File: src/rtl/avl_responder_pkg.sv
`default_nettype none
// ============================================================================
// Module  : avl_responder_pkg
// Brief   : Response codes, state encoding and helpers for avl_responder.
// Revision: 1.0 - initial release
// ============================================================================
package avl_responder_pkg;

  localparam logic [1:0] avl_okay   = 2'b00;
  localparam logic [1:0] avl_slverr = 2'b10;

  localparam logic [1:0] ST_IDLE  = 2'd0;
  localparam logic [1:0] ST_READ  = 2'd1;
  localparam logic [1:0] ST_WRITE = 2'd2;
  localparam logic [1:0] ST_ERR   = 2'd3;

  typedef enum logic [1:0] {
    IDLE  = ST_IDLE,
    READ  = ST_READ,
    WRITE = ST_WRITE,
    ERR   = ST_ERR
  } state_t;

  function automatic logic [31:0] word_addr(input logic [31:0] byte_addr);
    return {byte_addr[31:2], 2'b00};
  endfunction

endpackage
`default_nettype wire

File: src/rtl/avl_responder.sv
`default_nettype none
// ============================================================================
// Module  : avl_responder
// Brief   : Avalon-MM agent bridging single writes and read bursts onto the
//           core valid/ready memory bus; illegal commands answer SLAVEERROR.
// Revision: 1.0 - initial release
// ============================================================================
module avl_responder
  import avl_responder_pkg::*;
#(
  parameter int MAX_BURST = 4
) (
  input  logic        clock,
  input  logic        reset,
  input  logic [31:0] s_avl_address,
  input  logic [3:0]  s_avl_byteenable,
  input  logic        s_avl_lock,
  input  logic        s_avl_read,
  input  logic [31:0] s_avl_writedata,
  input  logic        s_avl_write,
  input  logic [2:0]  s_avl_burstcount,
  output logic [31:0] s_avl_readdata,
  output logic [1:0]  s_avl_response,
  output logic        s_avl_waitrequest,
  output logic        s_avl_readdatavalid,
  output logic        s_avl_writeresponsevalid,
  output logic        mem_valid,
  output logic        mem_instr,
  output logic [31:0] mem_addr,
  output logic [31:0] mem_wdata,
  output logic [3:0]  mem_wstrb,
  input  logic [31:0] mem_rdata,
  input  logic        mem_ready
);

  localparam logic [2:0] c_max_burst = 3'(MAX_BURST);

  state_t      r_state;
  state_t      w_state_next;
  logic [2:0]  r_count;
  logic [31:0] r_readdata;
  logic [1:0]  r_response;
  logic        r_rdvalid;
  logic        r_wrvalid;
  logic        r_mem_valid;
  logic [31:0] r_mem_addr;
  logic [31:0] r_mem_wdata;
  logic [3:0]  r_mem_wstrb;
  logic        w_handshake;
  logic        w_unused_bits;

  assign w_unused_bits = ^{s_avl_lock, s_avl_address[1:0]};
  assign w_handshake   = r_mem_valid & mem_ready;

  always_ff @(posedge clock or negedge reset) begin
    if (!reset) begin
      r_state <= IDLE;
    end else begin
      r_state <= w_state_next;
    end
  end

  always_comb begin
    w_state_next = r_state;
    case (r_state)
      IDLE: begin
        if (s_avl_write) begin
          w_state_next = (s_avl_burstcount == 3'd1 && s_avl_byteenable != 4'd0) ? WRITE : ERR;
        end else if (s_avl_read) begin
          w_state_next = (s_avl_burstcount != 3'd0 && s_avl_burstcount <= c_max_burst) ? READ : ERR;
        end
      end
      // mem_valid drops with the final handshake; leaving one cycle later
      // keeps waitrequest high through the last response pulse.
      READ, WRITE: begin
        if (!r_mem_valid) begin
          w_state_next = IDLE;
        end
      end
      ERR:     w_state_next = IDLE;
      default: w_state_next = IDLE;
    endcase
  end

  always_ff @(posedge clock or negedge reset) begin
    if (!reset) begin
      r_count     <= 3'd0;
      r_readdata  <= 32'd0;
      r_response  <= avl_okay;
      r_rdvalid   <= 1'b0;
      r_wrvalid   <= 1'b0;
      r_mem_valid <= 1'b0;
      r_mem_addr  <= 32'd0;
      r_mem_wdata <= 32'd0;
      r_mem_wstrb <= 4'd0;
    end else begin
      r_rdvalid <= 1'b0;
      r_wrvalid <= 1'b0;
      case (r_state)
        IDLE: begin
          case (w_state_next)
            WRITE: begin
              r_mem_valid <= 1'b1;
              r_mem_addr  <= word_addr(s_avl_address);
              r_mem_wdata <= s_avl_writedata;
              r_mem_wstrb <= s_avl_byteenable;
            end
            READ: begin
              r_mem_valid <= 1'b1;
              r_mem_addr  <= word_addr(s_avl_address);
              r_mem_wstrb <= 4'd0;
              r_count     <= s_avl_burstcount;
            end
            ERR: begin
              r_response <= avl_slverr;
              r_readdata <= 32'd0;
              if (s_avl_write) begin
                r_wrvalid <= 1'b1;
              end else begin
                r_rdvalid <= 1'b1;
              end
            end
            default: ;
          endcase
        end
        READ: begin
          if (w_handshake) begin
            r_rdvalid  <= 1'b1;
            r_readdata <= mem_rdata;
            r_response <= avl_okay;
            r_mem_addr <= r_mem_addr + 32'd4;
            r_count    <= r_count - 3'd1;
            if (r_count == 3'd1) begin
              r_mem_valid <= 1'b0;
            end
          end
        end
        WRITE: begin
          if (w_handshake) begin
            r_wrvalid   <= 1'b1;
            r_response  <= avl_okay;
            r_mem_valid <= 1'b0;
          end
        end
        default: ;
      endcase
    end
  end

  assign s_avl_waitrequest        = ~reset | (r_state != IDLE);
  assign s_avl_readdata           = r_readdata;
  assign s_avl_response           = r_response;
  assign s_avl_readdatavalid      = r_rdvalid;
  assign s_avl_writeresponsevalid = r_wrvalid;
  assign mem_valid                = r_mem_valid;
  assign mem_instr                = 1'b0;
  assign mem_addr                 = r_mem_addr;
  assign mem_wdata                = r_mem_wdata;
  assign mem_wstrb                = r_mem_wstrb;

endmodule
`default_nettype wire

File: config.mk
export PLATFORM = asap7
export DESIGN_NAME = avl_responder
export DESIGN_NICKNAME = d
export VERILOG_FILES = /design/src/rtl/avl_responder_pkg.sv /design/src/rtl/avl_responder.sv
export SDC_FILE = /design/constraint.sdc
export NUM_CORES = 1
export LEC_CHECK = 0
export BUFFER_PORTS_ARGS = -buffer_cell BUFx4_ASAP7_75t_R
export CAP_MARGIN = 20
export CORE_MARGIN = 2
export CORE_UTILIZATION = 39
export CORNER = WC
export CTS_BUF_LIST = BUFx8_ASAP7_75t_R
export CTS_CLUSTER_DIAMETER = 5
export DETAILED_ROUTE_END_ITERATION = 10
export PLACE_DENSITY = 0.62
export REMOVE_ABC_BUFFERS = 1
export SETUP_SLACK_MARGIN = 20.0
export SLEW_MARGIN = 5
export SYNTH_ARGS = -nofsm -noshare
export SYNTH_HDL_FRONTEND = slang
export SYNTH_SLANG_ARGS = --single-unit
export TNS_END_PERCENT = 1
File: constraint.sdc
# times in ps, capacitances in fF
create_clock -name clock -period 1280 [get_ports clock]
set_clock_uncertainty 5 [all_clocks]
set_input_delay 128 -clock clock [delete_from_list [all_inputs] [get_ports clock]]
set_output_delay 128 -clock clock [all_outputs]
set_load 1 [all_outputs]
==> results.json, run 1 <==
{
  "drive_above_1_share_pct": 31.9,
  "ys_ff_latch": 107,
  "row_count": 53,
  "register_area_um2": 40.6,
  "fin_ws_ps": 504,
  "path_buf_inv": 2,
  "min_path_type": "primary input to asynchronous set/reset pin",
  "numCtsBuffers": 9,
  "path_clk_slew_ps": 32,
  "place.detailed.hpwl_mm": 1.78,
  "final_cell_area_um2": 112,
  "diodes": 0,
  "end_kind": "flip-flop",
  "tightest_slew_ps": 258,
  "detail-route-antenna-nets": 0,
  "cp_max_fo": 39,
  "final_nets": 994,
  "highest_layer": "M5",
  "wl_m4_um": 283,
  "dp_worst_setup_slack_ps": 521,
  "ff2ff_setup_slack_ps": 504,
  "cts_buffer_depth": 2,
  "timing.final.crit_share_pct": 60.6,
  "synthCells": 603,
  "wl_m3_mm": 1.08,
  "ys_seq_area_share_pct": 48.4,
  "initial_utilization_pct": 40.2,
  "syn_area_um2": 83.8,
  "final.fill_count": 1143,
  "fp.dieW_um": 18.7,
  "worstPathCellList": "INVx8 -> NAND2x2 -> OA22x2 -> INVx2 -> NAND2x1 -> AND2x2 -> AO21x1",
  "ctsRootBufferMaster": "BUFx8",
  "crit_family": "simple AND/OR/NAND/NOR gates",
  "post-route-min-period_ps": 776,
  "die_h_um": 18.7,
  "final_hold_viol_count": 0,
  "wl_mm": 2.40,
  "grt_usage_pct": 8.14,
  "rr_endpoint": "s_avl_readdata[14]",
  "final_cell_count_no_fill": 996,
  "crit_cells": 7,
  "areaGrowthSynthToFinish_pct": 33.3,
  "gp_congestion": 0.547,
  "whs_ps": 55.1,
  "start_kind": "flip-flop",
  "cts_sinks": 107,
  "first_pass_iters": 4,
  "dpl_cell_area_um2": 109,
  "yosys_warnings": 1,
  "ff2ff_path_depth": 7,
  "timing.rr.start": "r_state[0]",
  "io_pins": 216,
  "power_leakage_uw": 1.16,
  "setup_viol": 0,
  "slowest_stage": "DFFASRHQNx1",
  "max_freq_mhz": 1290,
  "grt_pass1_vias": 6525,
  "max_slew_margin_pct": 19.3,
  "cts_tree": "done",
  "wl_per_cell_um": 2.41,
  "ir_drop_mv": 1.11,
  "drtIter0Drc": 189,
  "grt_max_degree": 53,
  "io_buffers": 208,
  "cp_slowest_stage_delay_ps": 161,
  "cp.arrival_ps": 822,
  "drc": 0,
  "wirelength_m2_um": 848,
  "insertion_delay_ps": 81,
  "cts_setup_buffers": 0,
  "setup_tns_ps": 0,
  "ys_types": 37,
  "grt_pass1_wl_mm": 3.64,
  "viasPerCell": 6.93,
  "die_area_um2": 348,
  "outcome": "complete, no violations",
  "hold_buffers": 0,
  "rsz0062_at_grt": "no",
  "max-cap-violations": 0,
  "critPathKind": "flip-flop to flip-flop",
  "multiInputGateArea_um2": 33.4,
  "power_per_cell_area_mw_per_mm2": 3810,
  "maxSlewViolCount": 0,
  "dp.cells": 980,
  "worstPathRequired_ps": 1326,
  "ctsHtreeMaxLevel": 3,
  "num_vias": 6898,
  "core_um2": 209,
  "gr-total-overflow": 0,
  "avgSynthCellArea_um2": 0.139,
  "cts_resized": 0
}
per-layer routing:
| layer | GRT usage (%) | up-vias |
|---|---|---|
| M5 | 3.86 | 0 |
| M7 | 0 | - |
| M1 | - | 2509 |
| M3 | 15.1 | 485 |
| M6 | 0 | 0 |
| M2 | 17.8 | 3760 |
| M4 | 3.55 | 144 |
synth_stat cells (all sizes together):
| cell | instances | share of area (%) |
|---|---|---|
| AOI211 | 1 | 0.21 |
| OA21 | 13 | 1.6 |
| AND5 | 1 | 0.14 |
| AO21 | 84 | 8.8 |
| OAI21 | 18 | 2.5 |
| TIEHI | 1 | 0.052 |
| BUF | 54 | 5.7 |
| OR5 | 6 | 0.89 |
| INV | 112 | 6.0 |
| AND3 | 68 | 7.1 |
| OA22 | 2 | 0.35 |
| DFFASRHQN | 107 | 48 |
| NOR3 | 2 | 0.38 |
| OR3 | 14 | 1.5 |
| AO22 | 6 | 0.94 |
| AOI21 | 7 | 0.97 |
| NAND2 | 9 | 1.1 |
| OAI22 | 8 | 1.4 |
| OR2 | 11 | 1.1 |
| AO222 | 1 | 0.21 |
| AOI22 | 22 | 3.8 |
| TIELO | 1 | 0.052 |
| OR4 | 12 | 1.5 |
| NOR2 | 2 | 0.21 |
| AND4 | 4 | 0.49 |
| AO32 | 21 | 2.9 |
| OA211 | 4 | 0.56 |
| AND2 | 12 | 1.3 |
worst max-delay path by stage:
stage | slack, ps | end | startpoint
2_1_floorplan | 468 | mem_addr[20] | r_state[1]
3_3_place_gp | 528 | s_avl_readdata[18] | r_state[0]
3_5_place_dp | 521 | s_avl_readdata[31] | r_state[0]
4_1_cts | 515 | s_avl_readdata[31] | r_state[0]
5_1_grt | 473 | s_avl_readdata[13] | r_state[0]
6_report | 504 | s_avl_readdata[14] | r_state[0]
cells by family after synthesis:
kind of cell / share of synthesized area, %
buffers and inverters: 11.6
AND/OR/NAND/NOR: 15.6
AO/OA/AOI/OAI: 24.2
flip-flops: 48.4
other: 0.104
per-stage QoR:
| stage | total power, uW | util, % |
|---|---|---|
| 2_1_floorplan | 289 | - |
| 3_3_place_gp | 375 | 52.1 |
| 3_5_place_dp | 378 | 52.1 |
| 4_1_cts | 429 | 53.6 |
| 5_1_grt | 445 | 53.6 |
| 6_report | 426 | 53.6 |
layout make-up:
type	instances	area share (%)
flip-flops and latches	107	36.3
multi-input cells	328	29.9
repair buffers	216	19.6
inverters	112	4.49
tie cells	111	4.35
well taps	106	2.77
clock buffers	9	1.41
clock inverters	7	1.21
where the power goes:
part	internal [uW]	switching [uW]
clock	21.7	29.2
sequential	118	24.3
combinational	115	117
cells in the final DEF, fill, tap and decap left out, types with 6 or more instances in the layout:
| cell type | instances |
|---|---|
| AO32x1 | 21 |
| OAI22x1 | 8 |
| AO22x1 | 6 |
| OR2x2 | 11 |
| AOI21x1 | 7 |
| DFFASRHQNx1 | 107 |
| OA21x2 | 13 |
| OR4x1 | 11 |
| AO21x1 | 83 |
| OR3x1 | 14 |
| NAND2x1 | 7 |
| INVx1 | 110 |
| BUFx4 | 207 |
| BUFx8 | 9 |
| BUFx2 | 6 |
| AND2x2 | 12 |
| AND3x1 | 68 |
| AOI22x1 | 22 |
| OAI21x1 | 18 |
| TIEHIx1 | 107 |
registers in the layout, indices dropped and copies added (netlist names):
signal                    count
mem_wstrb                     4
s_avl_response                1
mem_addr                     30
s_avl_readdatavalid           1
r_state                       2
mem_valid                     1
r_count                       3
mem_wdata                    32
s_avl_writeresponsevalid      1
s_avl_readdata               32
Note: power is estimated with default switching activity, not from simulation.
==> run 2: changes to the inputs <==
ABC_AREA = 1   (was not set)
PLACE_DENSITY = 0.63   (was 0.62)
clock period = 690 ps   (was 1280 ps; I/O delays follow)
==> run 2 against run 1 <==
Effect of this change: core utilization decreased by 1.9 points; largest cell class is now multi-input combinational cells; sequential share of layout area decreased by 4.5 points; maximum frequency increased by 33%; critical endpoint is now mem_wdata[31].
==> results.json, run 2 <==
{
  "outcome": "complete, no violations",
  "worstPathCellList": "NAND2x2 -> INVx4 -> OA21x2 -> AOI21x1 -> NAND2x2 -> NOR2x2 -> BUFx2 -> AO21x1",
  "gr-total-overflow": 0,
  "grt_max_degree": 71,
  "grt_util_m4_pct": 4.30,
  "timing.rr.start": "r_state[0]",
  "gp_congestion": 0.538,
  "max_freq_mhz": 1710,
  "ctsRootBufferMaster": "BUFx8",
  "synthCells": 768,
  "final.fill_count": 1429,
  "final_hold_viol_count": 0,
  "p_sw_share_pct": 41.9,
  "min_path_type": "primary input to asynchronous set/reset pin",
  "path_common_cell": "NAND2x2",
  "wl_per_cell_um": 1.95,
  "initial_utilization_pct": 39.7,
  "grt_pass1_vias": 6594,
  "cts_resized": 0,
  "cp.arrival_ps": 633,
  "worstPathRequired_ps": 739,
  "io_pins": 216,
  "place.detailed.hpwl_mm": 1.84,
  "areaGrowthSynthToFinish_pct": 30.1,
  "yosys-top-cells-area": "DFFASRHQNx1 41%, NAND2x1 13%, NOR2x1 12%",
  "drc": 0,
  "num_vias": 7031,
  "grt.busiest_layer": "M2",
  "ff2ff_path_depth": 8,
  "first_pass_iters": 4,
  "cts_setup_buffers": 0,
  "power_per_cell_area_mw_per_mm2": 7550,
  "end_kind": "flip-flop",
  "wl_m3_um": 992,
  "slowest_stage": "DFFASRHQNx1",
  "cp_max_fo": 20,
  "drtIter0Drc": 177,
  "die_area_um2": 394,
  "avgSynthCellArea_um2": 0.128,
  "cts_sinks": 107,
  "wl_mm": 2.32,
  "maxSlewViolCount": 0,
  "grt_usage_pct": 7.13,
  "wl_m4_um": 288,
  "fp.dieW_um": 19.9,
  "detail-route-antenna-nets": 0,
  "yosys_warnings": 1,
  "internal_power_uw": 559,
  "critPathKind": "flip-flop to flip-flop",
  "synth_top_area_share_pct": 41.4,
  "ys_types": 29,
  "whs_ps": 10.3,
  "rsz0062_at_grt": "no",
  "ys_seq_area_share_pct": 41.4,
  "synthArstFlopShare_pct": 100,
  "dpl_cell_area_um2": 125,
  "p_clk_share_pct": 10.3,
  "rr_endpoint": "mem_wdata[31]",
  "post-route-min-period_ps": 584,
  "viasPerCell": 5.90,
  "mostFrequentLayoutCell": "BUFx4",
  "seqPwrFrac_pct": 31.1,
  "path_clk_slew_ps": 31,
  "dp_worst_setup_slack_ps": 108,
  "final_nets": 1180,
  "diodes": 0,
  "grt_pass1_wl_mm": 3.55,
  "ir_drop_mv": 2.39,
  "io_buffers": 208,
  "core_um2": 247,
  "yosysMostFrequentCell": "NAND2x1",
  "setup_tns_ps": 0,
  "synthTopCellsByCount": "146 x NAND2x1, 133 x NOR2x1, 108 x INVx1",
  "switchingPower_uw": 404,
  "fin_util_pct": 51.7,
  "syn_area_um2": 98.1,
  "cts_buffer_depth": 2,
  "ctsHtreeMaxLevel": 3,
  "die_h_um": 19.9,
  "ys_ff_latch": 107,
  "use_m3_pct": 12.8,
  "tightest_slew_ps": 233,
  "drive_above_1_share_pct": 30.0,
  "final_cell_area_um2": 128,
  "wirelength_m2_um": 809,
  "cp_slowest_stage_delay_ps": 123,
  "layout_common_cells": "207 x BUFx4, 146 x NAND2x1, 133 x NOR2x1",
  "insertion_delay_ps": 83,
  "max-cap-violations": 0,
  "timing.final.crit_share_pct": 84.6,
  "power_leakage_uw": 1.29,
  "synth_area_leader_cell": "DFFASRHQNx1",
  "max_slew_margin_pct": 27.3,
  "row_count": 58,
  "setup_viol": 0,
  "fin_ws_ps": 106,
  "numCtsBuffers": 9,
  "ff2ff_setup_slack_ps": 106,
  "synth_ff_type": "DFFASRHQNx1",
  "comb_power_share_pct": 58.6,
  "m2_usage_pct": 14.3,
  "start_kind": "flip-flop",
  "cts_tree": "done"
}
[run 2: logic make-up after synthesis]
group / after synthesis / synth area share, %
AO/OA/AOI/OAI: 160 / 16.5
XOR/XNOR: 16 / 2.62
buffers and inverters: 162 / 9.87
flip-flops: 107 / 41.4
other: 2 / 0.0892
AND/OR/NAND/NOR: 321 / 29.6
[run 2: final cells by class]
class | count | area [um^2] | area share (%)
Timing Repair Buffer | 217 | 22.3 | 17.5
Tap cell | 116 | 3.38 | 2.65
Inverter | 128 | 5.95 | 4.66
Clock inverter | 6 | 1.06 | 0.834
Multi-Input combinational cell | 497 | 47.7 | 37.4
Sequential cell | 107 | 40.6 | 31.8
Clock buffer | 10 | 1.75 | 1.37
Tie cell | 111 | 4.86 | 3.80
[run 2: power by group through the flow]
| stage | Combinational, uW | Clock, uW | Sequential [uW] |
|---|---|---|---|
| 3_3_place_gp | 570 | 0 | 303 |
| 6_report | 565 | 99.5 | 300 |
| 4_1_cts | 575 | 102 | 301 |
| 3_5_place_dp | 573 | 0 | 304 |
| 5_1_grt | 601 | 106 | 305 |
| 2_1_floorplan | 403 | 0 | 296 |
[run 2: per-stage QoR]
step                total power, uW  instances
global placement                873       1175
global route                   1010       1192
detailed placement              876       1175
finish                          964       1192
floorplan                       699        843
CTS                             977       1192
[run 2: how the worst max path moves through the flow]
stage                     depth (start not counted)            end  startpoint  slack (ps)
after floorplan                                   8   mem_addr[16]  r_state[0]        -242
final                                             8  mem_wdata[31]  r_state[0]         106
after detailed placement                          8  mem_wdata[31]  r_state[1]         108
after global routing                              9  mem_wdata[31]  r_state[1]          82
after global placement                            8   mem_wdata[9]  r_state[0]         107
after CTS                                         8  mem_wdata[16]  r_state[0]         106
[run 2: what timing repair did]
item	in CTS	in global routing
hold endpoints to repair	35	0
endpoints found under the setup margin	0	0
hold buffers	1	0
[run 2: layer usage]
| metal | up-vias | part of all wire (%) |
|---|---|---|
| M1 | 2812 | - |
| M2 | 3666 | 35 |
| M3 | 384 | 43 |
| M4 | 167 | 12 |
| M5 | 2 | 10 |
| M6 | 0 | 0 |
| M7 | - | 0 |
[run 2: critical path: cells and delay by family, from the launching register on]
| family | cells | cell delay [ps] |
|---|---|---|
| simple gates | 3 | 176 |
| compound gates | 3 | 131 |
| flops | 1 | 123 |
| buf+inv | 2 | 115 |
